[src/rtl/bcd_display_pkg.sv]
// Shared segment encodings and width helpers for the BCD display scanner.
package bcd_display_pkg;

  // Active-high segment patterns, bit order {g,f,e,d,c,b,a}
  localparam logic [6:0] SEG_0     = 7'h3F;
  localparam logic [6:0] SEG_1     = 7'h06;
  localparam logic [6:0] SEG_2     = 7'h5B;
  localparam logic [6:0] SEG_3     = 7'h4F;
  localparam logic [6:0] SEG_4     = 7'h66;
  localparam logic [6:0] SEG_5     = 7'h6D;
  localparam logic [6:0] SEG_6     = 7'h7D;
  localparam logic [6:0] SEG_7     = 7'h07;
  localparam logic [6:0] SEG_8     = 7'h7F;
  localparam logic [6:0] SEG_9     = 7'h6F;
  localparam logic [6:0] SEG_DASH  = 7'h40;
  localparam logic [6:0] SEG_BLANK = 7'h00;

  function automatic int idx_width(input int num_digits);
    return (num_digits < 2) ? 1 : $clog2(num_digits);
  endfunction

  function automatic int div_width(input int refresh_div);
    return (refresh_div < 2) ? 1 : $clog2(refresh_div);
  endfunction

endpackage

[src/rtl/bcd_display_scanner_decoder.sv]
// Combinational BCD to 7-segment decoder; codes 10..15 render as a dash.
module bcd_seg_decoder
  import bcd_display_pkg::*;
(
  input  logic [3:0] value,
  input  logic       blank,
  output logic [6:0] seg
);

  always_comb begin
    seg = SEG_DASH;
    if (blank) begin
      seg = SEG_BLANK;
    end else begin
      case (value)
        4'd0:    seg = SEG_0;
        4'd1:    seg = SEG_1;
        4'd2:    seg = SEG_2;
        4'd3:    seg = SEG_3;
        4'd4:    seg = SEG_4;
        4'd5:    seg = SEG_5;
        4'd6:    seg = SEG_6;
        4'd7:    seg = SEG_7;
        4'd8:    seg = SEG_8;
        4'd9:    seg = SEG_9;
        default: seg = SEG_DASH;
      endcase
    end
  end

endmodule

[src/rtl/bcd_display_scanner.sv]
// Time-multiplexed 7-segment scanner with snapshot hold, leading-zero
// blanking and a sticky overflow indicator on the MSD decimal point.
module bcd_display_scanner
  import bcd_display_pkg::*;
#(
  parameter int NUM_DIGITS  = 4,
  parameter int REFRESH_DIV = 1000
) (
  input  logic                    clk,
  input  logic                    rst,
  input  logic [4*NUM_DIGITS-1:0] digits,
  input  logic                    tc_in,
  input  logic                    hold,
  input  logic                    blank_lz,
  input  logic                    clr_ovf,
  output logic [6:0]              seg,
  output logic [NUM_DIGITS-1:0]   an,
  output logic                    dp,
  output logic                    ovf
);

  localparam int IDX_W = idx_width(NUM_DIGITS);
  localparam int DIV_W = div_width(REFRESH_DIV);
  localparam logic [IDX_W-1:0] LAST_IDX = IDX_W'(NUM_DIGITS - 1);
  localparam logic [DIV_W-1:0] LAST_DIV = DIV_W'(REFRESH_DIV - 1);

  logic [4*NUM_DIGITS-1:0] snap;
  logic [DIV_W-1:0]        div;
  logic [IDX_W-1:0]        idx;
  logic [NUM_DIGITS-1:0]   blank_mask;
  logic                    zero_run;
  logic [3:0]              cur_digit;
  logic                    cur_blank;
  logic [6:0]              seg_next;

  always_ff @(posedge clk or posedge rst) begin
    if (rst) begin
      snap <= '0;
    end else if (!hold) begin
      snap <= digits;
    end
  end

  // Scanning free-runs regardless of hold so the display never stalls
  always_ff @(posedge clk or posedge rst) begin
    if (rst) begin
      div <= '0;
      idx <= '0;
    end else if (div == LAST_DIV) begin
      div <= '0;
      idx <= (idx == LAST_IDX) ? '0 : idx + 1'b1;
    end else begin
      div <= div + 1'b1;
    end
  end

  // A digit is a leading zero when it and all more significant digits are 0
  always_comb begin
    zero_run   = 1'b1;
    blank_mask = '0;
    for (int i = NUM_DIGITS - 1; i >= 1; i--) begin
      zero_run      = zero_run && (snap[4*i +: 4] == 4'd0);
      blank_mask[i] = blank_lz && zero_run;
    end
  end

  always_comb begin
    cur_digit = snap[3:0];
    cur_blank = 1'b0;
    for (int i = 0; i < NUM_DIGITS; i++) begin
      if (idx == IDX_W'(i)) begin
        cur_digit = snap[4*i +: 4];
        cur_blank = blank_mask[i];
      end
    end
  end

  bcd_seg_decoder u_decoder (
    .value (cur_digit),
    .blank (cur_blank),
    .seg   (seg_next)
  );

  // Set has priority over clear so a coincident terminal count is never lost
  always_ff @(posedge clk or posedge rst) begin
    if (rst) begin
      ovf <= 1'b0;
    end else if (tc_in) begin
      ovf <= 1'b1;
    end else if (clr_ovf) begin
      ovf <= 1'b0;
    end
  end

  always_ff @(posedge clk or posedge rst) begin
    if (rst) begin
      seg <= SEG_BLANK;
      an  <= '0;
      dp  <= 1'b0;
    end else begin
      seg <= seg_next;
      an  <= NUM_DIGITS'(1) << idx;
      dp  <= ovf && (idx == LAST_IDX);
    end
  end

endmodule

[config.mk]
export PLATFORM = ihp-sg13g2
export DESIGN_NAME = bcd_display_scanner
export DESIGN_NICKNAME = d
export VERILOG_FILES = /design/src/rtl/bcd_display_pkg.sv /design/src/rtl/bcd_display_scanner_decoder.sv /design/src/rtl/bcd_display_scanner.sv
export SDC_FILE = /design/constraint.sdc
export NUM_CORES = 1
export LEC_CHECK = 0
export ABC_AREA = 1
export BUFFER_PORTS_ARGS = -buffer_cell sg13g2_buf_2
export CAP_MARGIN = 0
export CORE_ASPECT_RATIO = 1.5
export CORE_MARGIN = 20
export CORE_UTILIZATION = 49
export CTS_BUF_LIST = sg13g2_buf_16
export CTS_CLUSTER_SIZE = 7
export DETAILED_ROUTE_END_ITERATION = 10
export PLACE_DENSITY = 0.77
export REMOVE_ABC_BUFFERS = 1
export SYNTH_ARGS = -nofsm -noshare
export SYNTH_HDL_FRONTEND = slang
export SYNTH_HIERARCHICAL = 1
export SYNTH_SLANG_ARGS = --single-unit
export TNS_END_PERCENT = 5
[constraint.sdc]
create_clock -name clk -period 1.25 [get_ports clk]
set_clock_uncertainty 0.1 [all_clocks]
set_input_delay 0.25 -clock clk [delete_from_list [all_inputs] [get_ports clk]]
set_output_delay 0.25 -clock clk [all_outputs]
set_load 0.01 [all_outputs]
==> impl_metrics.tcl, run 1 <==
set metrics [dict create \
    clk_latency_ns 0.16 \
    synth_comb_area_leader "simple AND/OR/NAND/NOR gates" \
    n_tap_cell 0 \
    synth_most_common_cell "dfrbpq_1" \
    die_width_um 105.9 \
    cts_sinks 41 \
    synth_top_cell_by_area "dfrbpq_1" \
    path_class "reg -> reg" \
    dr_wl_metal3_mm 1.989 \
    required_ns 1.19 \
    root_buffer "buf_16" \
    synth-seq-area-share 0.6286 \
    grt_first_pass_wirelength_mm 7.768 \
    yosys_warnings 4 \
    drv_fanout 0 \
    tns_ns -0.03520 \
    wl_mm 5.061 \
    synth_area_leaders "dfrbpq_1 63%, mux2_1 6.8%, nor2_1 5.2%, nand2_1 3.4%, a21oi_1 3.4%" \
    outcome "finished, violations left" \
    seq_area_um2 2012 \
    wl_metal2_mm 2.864 \
    grt_max_degree 9 \
    vias 1333 \
    synth_compound_area_frac 0.07947 \
    reg2reg_to "seg[3]$_DFF_PP0_" \
    antenna-diode-count 0 \
    clock.fmax_mhz 791.1 \
    leakage_nw 154.5 \
    layout_setup_ws_ns -0.01400 \
    drive_gt1_frac 0.2967 \
    nets 263 \
    synth.area.mux_share 0.06815 \
    routabilityCongestion 0.5057 \
    reg2reg_slack_ns -0.01 \
    hpwl_mm 3.809 \
    synth_flop_cell "dfrbpq_1" \
    worstMarginPinSlew_ns 0.2030 \
    grt.overflow.total 0 \
    hold_path_class "in -> reg" \
    holdPathEnd "ovf$_DFFE_PP0P_" \
    detail_route.wl_per_cell_um 20.57 \
    ctsHoldBuffers 0 \
    ir_drop_mv 6.136 \
    wl_metal4_um 207 \
    yosysTopAreaCellShare 0.6286 \
    syn_to_final_growth_pct 33.05 \
    worstPathMaxFanout 3 \
    final_antenna_net_count 0 \
    worstHoldStart "clr_ovf" \
    hold_depth 2 \
    dr.pass1.iters 4 \
    h-tree-depth 3 \
    post-route-drc-count 0 \
    synth_area_per_cell_um2 19.13 \
    die_h_um 138.9 \
    vias_per_cell 5.419 \
    grt_setup_unrepaired "true" \
    io_buffers 34 \
    cts_buffers 9 \
    multi_input_area_um2 1074 \
    fin_crit_ns 1.264 \
    crit_path_start_kind "flop" \
    fill_cells 303 \
    netlist_area_um2 3195 \
    p_per_area_nw_per_um2 830.0 \
    synthTopCellsByCount "41 x dfrbpq_1, 23 x nor2_1, 19 x inv_1, 15 x nand2_1" \
    groute.usage.overall 0.05000 \
    synth-seq-cells 41 \
    synth_xor_area_frac 0.01817 \
    io_pins 35 \
    cts_buffer_depth 2 \
    synthSimpleGateAreaFrac 0.1641 \
    initial_core_util 0.5142 \
    clk_pin_slew_ns 0.02 \
    final_hold_viol_count 0 \
    setup_viol 5 \
    netlist_instances 167 \
    core_um2 6214 \
    arrival_ns 1.20 \
    maxSlewViolCount 0 \
    cts_tree "built" \
    violations "negative setup slack" \
    rr_worst_depth 11 \
    period_share 1.011 \
    maxCapViolCount 0 \
    synthDistinctLibCells 22 \
    drt_iter0_drc 75 \
    reg2reg_from "idx[0]$_DFFE_PP0P_" \
    maxSlewHeadroom 0.9191 \
    grt_antenna_before_repair 0 \
    grt_pass1_vias 1257 \
    dieArea_um2 14710 \
    place_inst 223 \
    fin_cells 246 \
    setup.worst_path.end_class "flop" \
    rows 25 \
]
[what timing repair did]
action	in CTS	in global routing
setup endpoints to repair	7	7
gates resized for setup	3	12
pin swaps	5	5
setup buffers	5	2
[cells in the final DEF, fill, tap and decap left out, drive strengths merged]
cell	Yosys	routed
nor2b	6	6
a22oi	3	3
mux2	12	12
nand2	17	17
inv	21	28
o21ai	6	6
a221oi	4	4
buf	2	74
xnor2	3	3
a21oi	12	12
nand4	2	2
xor2	1	1
nor3	8	8
nor2	25	25
dfrbpq	41	41
nand2b	1	1
nand3	3	3
[how the worst max path moves through the flow]
| stage | startpoint | cells after the start | to |
|---|---|---|---|
| floorplan | idx[0]$_DFFE_PP0P_ | 9 | seg[1]$_DFF_PP0_ |
| global placement | idx[0]$_DFFE_PP0P_ | 9 | seg[2]$_DFF_PP0_ |
| detailed placement | idx[0]$_DFFE_PP0P_ | 10 | seg[5]$_DFF_PP0_ |
| CTS | idx[0]$_DFFE_PP0P_ | 8 | seg[1]$_DFF_PP0_ |
| global route | idx[0]$_DFFE_PP0P_ | 10 | seg[5]$_DFF_PP0_ |
| finish | idx[0]$_DFFE_PP0P_ | 11 | seg[3]$_DFF_PP0_ |
[metal layers]
| layer | vias up | share of wire | global-route usage |
|---|---|---|---|
| Metal1 | 740 | - | - |
| Metal5 | - | 0 | 0 |
| Metal3 | 31 | 0.39 | 0.07188 |
| Metal4 | 0 | 0.041 | 0 |
| Metal2 | 562 | 0.57 | 0.1351 |
[power by group]
group | internal (mW) | switching (mW)
combinational | 0.103 | 0.0982
sequential | 1.84 | 0.0248
clock | 1.06 | 0.403
total | 3.00 | 0.526
[critical path, stage by stage (launching register included)]
cell      delay [ns]
dfrbpq_2        0.19
inv_4           0.03
nand2_2         0.04
inv_2           0.04
buf_2           0.08
a221oi_1        0.16
a22oi_1         0.15
inv_2           0.06
buf_1           0.09
nand3_1         0.09
nand2_1         0.05
a21oi_1         0.05
[area by class of cell]
class | instances | share of cell area
sequential | 41 | 0.4733
multi-input combinational | 103 | 0.2527
timing repair buffer | 65 | 0.1391
clock buffer | 9 | 0.09603
inverter | 21 | 0.02988
clock inverter | 7 | 0.008963
[flip-flops by register name, indices dropped and copies added (netlist names)]
signal,count
snap,16
div,10
seg,7
an,4
idx,2
dp,1
ovf,1
[metrics by stage]
step	utilization	hold slack [ns]	total power [mW]	instance area (um^2)	setup WS (ns)
after floorplan	-	0.1580	1.971	3181	-0.07850
after global placement	0.5953	0.1675	2.063	3700	0.007993
after detailed placement	0.5953	0.1697	2.067	3700	-0.07347
after CTS	0.6745	0.1224	3.551	4191	0.005786
after global routing	0.6841	0.1269	3.620	4251	-0.09569
final	0.6841	0.1330	3.529	4251	-0.01400
[kinds of logic (layout without fill, tap and decap cells)]
family,count (synthesis),count (layout)
AOI/OAI and AO/OA,25,25
xor gates and xnor gates,4,4
buffers and inverters,23,102
DFF,41,41
muxes,12,12
and+or+nand+nor,62,62
Power figures use the tool's default switching activity.
==> inputs of run 2 (changes only) <==
--- a/config.mk
+++ b/config.mk
@@ -14,7 +14,8 @@
 export CTS_BUF_LIST = sg13g2_buf_16
 export CTS_CLUSTER_SIZE = 7
 export DETAILED_ROUTE_END_ITERATION = 10
-export PLACE_DENSITY = 0.77
+export PLACE_DENSITY = 0.83
+export RECOVER_POWER = 25
 export REMOVE_ABC_BUFFERS = 1
 export SYNTH_ARGS = -nofsm -noshare
 export SYNTH_HDL_FRONTEND = slang
==> impl_metrics.tcl, run 2 (synthesis gave the netlist of run 1 again) <==
set metrics [dict create \
    outcome "finished, violations left" \
    violations "negative setup slack" \
    worstPathMaxFanout 3 \
    reg2reg_to "seg[5]$_DFF_PP0_" \
    reg2reg_from "idx[0]$_DFFE_PP0P_" \
    setup_viol 7 \
    fill_cells 283 \
    reg_top3 "snap: 16 flops, div: 10 flops, seg: 7 flops" \
    path_class "reg -> reg" \
    dr.pass1.iters 4 \
    p_per_area_nw_per_um2 823.0 \
    timing.critical_path.buf_inv 5 \
    clk_pin_slew_ns 0.02 \
    required_ns 1.18 \
    setup.worst_path.end_class "flop" \
    ctsHoldBuffers 0 \
    drv_fanout 0 \
    maxSlewViolCount 0 \
    root_buffer "buf_16" \
    reg2reg_slack_ns -0.08 \
    maxCapViolCount 0 \
    tns_ns -0.3878 \
    most-common-layout-cells "39 x dfrbpq_1, 38 x buf_2, 29 x buf_1" \
    wl_mm 5.476 \
    h-tree-depth 3 \
    clock.fmax_mhz 752.1 \
    clkPwrFrac 0.414 \
    cts_buffers 9 \
    cp_cell_sequence "inv_4 -> nand2_2 -> inv_4 -> nor2_2 -> buf_2 -> nand2_2 -> a22oi_1 -> inv_2 -> o21ai_1 -> buf_1 -> a21oi_1" \
    ir_drop_mv 7.111 \
    rr_worst_depth 11 \
    max_stage_delay_ns 0.19 \
    grt_pass1_vias 1311 \
    cts_buffer_depth 2 \
    hpwl_mm 3.981 \
    seqPwrFrac 0.526 \
    final_common_cell "dfrbpq_1" \
    drive_gt1_frac 0.2778 \
    p_switching_mw 0.5366 \
    grt_max_degree 9 \
    n_tap_cell 0 \
    holdPathEnd "ovf$_DFFE_PP0P_" \
    fin_crit_ns 1.330 \
    vias_per_cell 5.464 \
    power_frac_comb 0.060 \
    vias 1377 \
    clk_latency_ns 0.16 \
    rows 25 \
    cts_sinks 41 \
    arrival_ns 1.26 \
    core_um2 6214 \
    syn_to_final_growth_pct 34.81 \
    grt_setup_unrepaired "true" \
    maxSlewHeadroom 0.9222 \
    period_share 1.064 \
    layout_setup_ws_ns -0.07953 \
    detail_route.wl_per_cell_um 21.73 \
    critPathTopFamily "compound AO/OA/AOI/OAI gates" \
    crit_path_start_kind "flop" \
    grt.overflow.total 0 \
    post-route-cell-area_um2 4307 \
    grt_antenna_before_repair 0 \
    drt_iter0_drc 103 \
    final_hold_viol_count 0 \
    p_int_mw 3.008 \
    die_width_um 105.9 \
    p_sw_frac 0.1514 \
    hold_depth 2 \
    dieArea_um2 14710 \
    grt_first_pass_wirelength_mm 8.172 \
    cts_tree "built" \
    io_pins 35 \
    nets 269 \
    largest_reg_flops 16 \
    largest-register "snap" \
    post-route-drc-count 0 \
    groute.usage.overall 0.05235 \
    leakage_nw 153.4 \
    cp_slowest_cell "dfrbpq_2" \
    final_antenna_net_count 0 \
    io_buffers 34 \
    hold_path_class "in -> reg" \
    total_power_mw 3.545 \
    worstMarginPinSlew_ns 0.1950 \
    initial_core_util 0.5142 \
    routabilityCongestion 0.5135 \
    worstHoldStart "clr_ovf" \
    die_h_um 138.9 \
    antenna-diode-count 0 \
    dpl-instance-area_um2 3705 \
]
[run 2: worst max path at each step]
stage / from / end / slack (ns) / cells after the start
floorplan: idx[0]$_DFFE_PP0P_ / seg[1]$_DFF_PP0_ / -0.08 / 9
global placement: idx[1]$_DFFE_PP0P_ / seg[1]$_DFF_PP0_ / -0.03 / 8
detailed placement: idx[0]$_DFFE_PP0P_ / seg[1]$_DFF_PP0_ / -0.06 / 11
CTS: idx[0]$_DFFE_PP0P_ / seg[1]$_DFF_PP0_ / 0.001 / 10
global route: idx[0]$_DFFE_PP0P_ / seg[1]$_DFF_PP0_ / -0.16 / 11
finish: idx[0]$_DFFE_PP0P_ / seg[5]$_DFF_PP0_ / -0.08 / 11
[run 2: cell type report]
class                           instances  area (um^2)  share of cell area
Clock inverter                          7        38.10            0.008846
Inverter                               21        130.6             0.03033
Clock buffer                            9        408.2             0.09478
Multi-Input combinational cell        103         1069              0.2481
Sequential cell                        41         2012              0.4671
Timing Repair Buffer                   71        649.6              0.1508
[run 2: worst reg2reg max path: stages (launching register included)]
cell and delay, ns:
dfrbpq_2 0.19, inv_4 0.04, nand2_2 0.05, inv_4 0.04, nor2_2 0.07, buf_2 0.10
nand2_2 0.04, a22oi_1 0.16, inv_2 0.08, o21ai_1 0.17, buf_1 0.11, a21oi_1 0.06
[run 2: power groups by stage]
stage | registers [mW] | logic, mW | clock network, mW
final | 1.87 | 0.213 | 1.47
after global routing | 1.87 | 0.232 | 1.54
after CTS | 1.87 | 0.204 | 1.49
after detailed placement | 1.88 | 0.196 | 0
after global placement | 1.88 | 0.192 | 0
after floorplan | 1.88 | 0.0943 | 0
[run 2: metal layers]
| metal | wire length, um | share of wire | global-route usage |
|---|---|---|---|
| Metal3 | 2158 | 0.39 | 0.07667 |
| Metal5 | 0 | 0 | 0 |
| Metal2 | 3107 | 0.57 | 0.1397 |
| Metal4 | 210 | 0.038 | 0 |
[run 2: timing repair]
action | in CTS | in global routing
gates resized for setup | 6 | 11
setup endpoints to repair | 6 | 8
setup buffers | 5 | 9
pin swaps | 4 | 6
hold endpoints to repair | 0 | 0
[run 2: per-stage QoR]
| step | util | hold slack [ns] | cells | worst slack (ns) |
|---|---|---|---|---|
| after floorplan | - | 0.1580 | 165 | -0.07850 |
| after global placement | 0.5962 | 0.1681 | 222 | -0.03029 |
| after detailed placement | 0.5962 | 0.1766 | 222 | -0.05753 |
| after CTS | 0.6765 | 0.1386 | 243 | 0.001465 |
| after global routing | 0.6931 | 0.1378 | 252 | -0.1643 |
| final | 0.6931 | 0.1425 | 252 | -0.07953 |
==> inputs of run 3 (changes only) <==
--- a/config.mk
+++ b/config.mk
@@ -15,7 +15,6 @@
 export CTS_CLUSTER_SIZE = 7
 export DETAILED_ROUTE_END_ITERATION = 10
 export PLACE_DENSITY = 0.83
-export RECOVER_POWER = 25
 export REMOVE_ABC_BUFFERS = 1
 export SYNTH_ARGS = -nofsm -noshare
 export SYNTH_HDL_FRONTEND = slang
==> impl_metrics.tcl, run 3 (synthesis gave the netlist of run 1 again) <==
set metrics [dict create \
    most-common-layout-cells "39 x dfrbpq_1, 39 x buf_2, 28 x buf_1" \
    arrival_ns 1.26 \
    outcome "finished, violations left" \
    critPathTopFamily "compound AO/OA/AOI/OAI gates" \
    p_per_area_nw_per_um2 822.4 \
    h-tree-depth 3 \
    cts_buffer_depth 2 \
    seqPwrFrac 0.527 \
    grt_max_degree 9 \
    fin_cells 252 \
    setup.worst_path.end_class "flop" \
    ir_drop_mv 7.111 \
    place_inst 222 \
    grt_antenna_before_repair 0 \
    worstMarginPinSlew_ns 0.1950 \
    maxSlewHeadroom 0.9222 \
    dr_wl_metal3_mm 2.141 \
    final_hold_viol_count 0 \
    n_tap_cell 0 \
    rr_worst_depth 11 \
    fin_crit_ns 1.323 \
    antenna-diode-count 0 \
    setup_viol 7 \
    wl_metal2_mm 3.029 \
    reg2reg_from "idx[0]$_DFFE_PP0P_" \
    syn_to_final_growth_pct 34.87 \
    clkPwrFrac 0.413 \
    dieArea_um2 14710 \
    hold_path_class "in -> reg" \
    drt_iter0_drc 104 \
    dr.pass1.iters 4 \
    clock.fmax_mhz 755.9 \
    drv_fanout 0 \
    violations "negative setup slack" \
    timing.critical_path.buf_inv 5 \
    path_class "reg -> reg" \
    groute.usage.overall 0.05235 \
    grt_setup_unrepaired "true" \
    holdPathEnd "ovf$_DFFE_PP0P_" \
    final_util 0.6934 \
    clk_latency_ns 0.16 \
    rows 25 \
    reg2reg_slack_ns -0.07 \
    p_sw_frac 0.1510 \
    cts_buffers 9 \
    period_share 1.058 \
    final_antenna_net_count 0 \
    worstPathMaxFanout 3 \
    cp_slowest_cell "dfrbpq_2" \
    largest-register "snap" \
    die_width_um 105.9 \
    vias_per_cell 5.460 \
    reg2reg_to "seg[5]$_DFF_PP0_" \
    drive_gt1_frac 0.2817 \
    reg_top3 "snap: 16 flops, div: 10 flops, seg: 7 flops" \
    largest_reg_flops 16 \
    worstHoldStart "clr_ovf" \
    clk_pin_slew_ns 0.02 \
    detail_route.wl_per_cell_um 21.65 \
    crit_path_start_kind "flop" \
    core_um2 6214 \
    nets 269 \
    ctsHoldBuffers 0 \
    cp_cell_sequence "inv_4 -> nand2_2 -> inv_4 -> nor2_2 -> buf_2 -> nand2_2 -> a22oi_1 -> inv_2 -> o21ai_1 -> buf_1 -> a21oi_1" \
    cts_tree "built" \
    post-route-drc-count 0 \
    wl_metal4_um 285 \
    p_int_mw 3.009 \
    io_buffers 34 \
    grt.overflow.total 0 \
    io_pins 35 \
    dpl-instance-area_um2 3705 \
    required_ns 1.19 \
    maxSlewViolCount 0 \
    post-route-cell-area_um2 4309 \
    hold_depth 2 \
    wl_mm 5.456 \
    leakage_nw 153.1 \
    post-place-ws_ns -0.05753 \
    die_h_um 138.9 \
    power_frac_comb 0.060 \
    root_buffer "buf_16" \
    routabilityCongestion 0.5135 \
    cts_sinks 41 \
    grt_pass1_vias 1311 \
    initial_core_util 0.5142 \
    vias 1376 \
    hpwl_mm 3.981 \
    max_stage_delay_ns 0.19 \
    maxCapViolCount 0 \
    grt_first_pass_wirelength_mm 8.172 \
    p_switching_mw 0.5351 \
    layout_setup_ws_ns -0.07298 \
]
==> run 3: stage by stage <==
step	total power, mW	hold slack (ns)	TNS [ns]
3_3_place_gp	2.067	0.1681	-0.1310
2_1_floorplan	1.971	0.1580	-1.265
6_report	3.544	0.1425	-0.3466
4_1_cts	3.559	0.1386	0
5_1_grt	3.644	0.1378	-0.9309
3_5_place_dp	2.073	0.1766	-0.2508
==> run 3: final cells by class <==
type,count,area (um^2)
fillers,284,1905
repair buffers,71,651.4
clock inverters,7,38.10
flip-flops and latches,41,2012
inverters,21,130.6
clock buffers,9,408.2
multi-input cells,103,1069
==> run 3: layer usage <==
layer   track usage  vias up  share of wire
Metal5            0        -              0
Metal3      0.07667       48           0.39
Metal1            -      761              -
Metal2       0.1397      567           0.56
Metal4            0        0          0.052
==> run 3: worst reg2reg max path, stage by stage, from the launching register on <==
cell,delay (ns)
dfrbpq_2,0.19
inv_4,0.04
nand2_2,0.05
inv_4,0.04
nor2_2,0.07
buf_2,0.10
nand2_2,0.04
a22oi_1,0.16
inv_2,0.08
o21ai_1,0.16
buf_1,0.11
a21oi_1,0.06
==> run 3: worst max path at each step <==
stage	startpoint	to	slack, ns	cells after the start
global placement	idx[1]$_DFFE_PP0P_	seg[1]$_DFF_PP0_	-0.03	8
detailed placement	idx[0]$_DFFE_PP0P_	seg[1]$_DFF_PP0_	-0.06	11
floorplan	idx[0]$_DFFE_PP0P_	seg[1]$_DFF_PP0_	-0.08	9
finish	idx[0]$_DFFE_PP0P_	seg[5]$_DFF_PP0_	-0.07	11
CTS	idx[0]$_DFFE_PP0P_	seg[1]$_DFF_PP0_	0.001	10
global route	idx[0]$_DFFE_PP0P_	seg[1]$_DFF_PP0_	-0.16	11
==> run 3: repair_timing <==
item,in CTS,in global routing
setup buffers,5,9
pin swaps,4,6
resized for setup,6,11
endpoints found under the hold margin,0,0
endpoints found under the setup margin,6,8
==> run 3: power by group through the flow <==
stage          logic, mW  clock network (mW)  registers, mW
4_1_cts            0.204                1.49           1.87
3_3_place_gp       0.192                   0           1.88
2_1_floorplan     0.0943                   0           1.88
5_1_grt            0.232                1.54           1.87
3_5_place_dp       0.196                   0           1.88
6_report           0.213                1.47           1.87
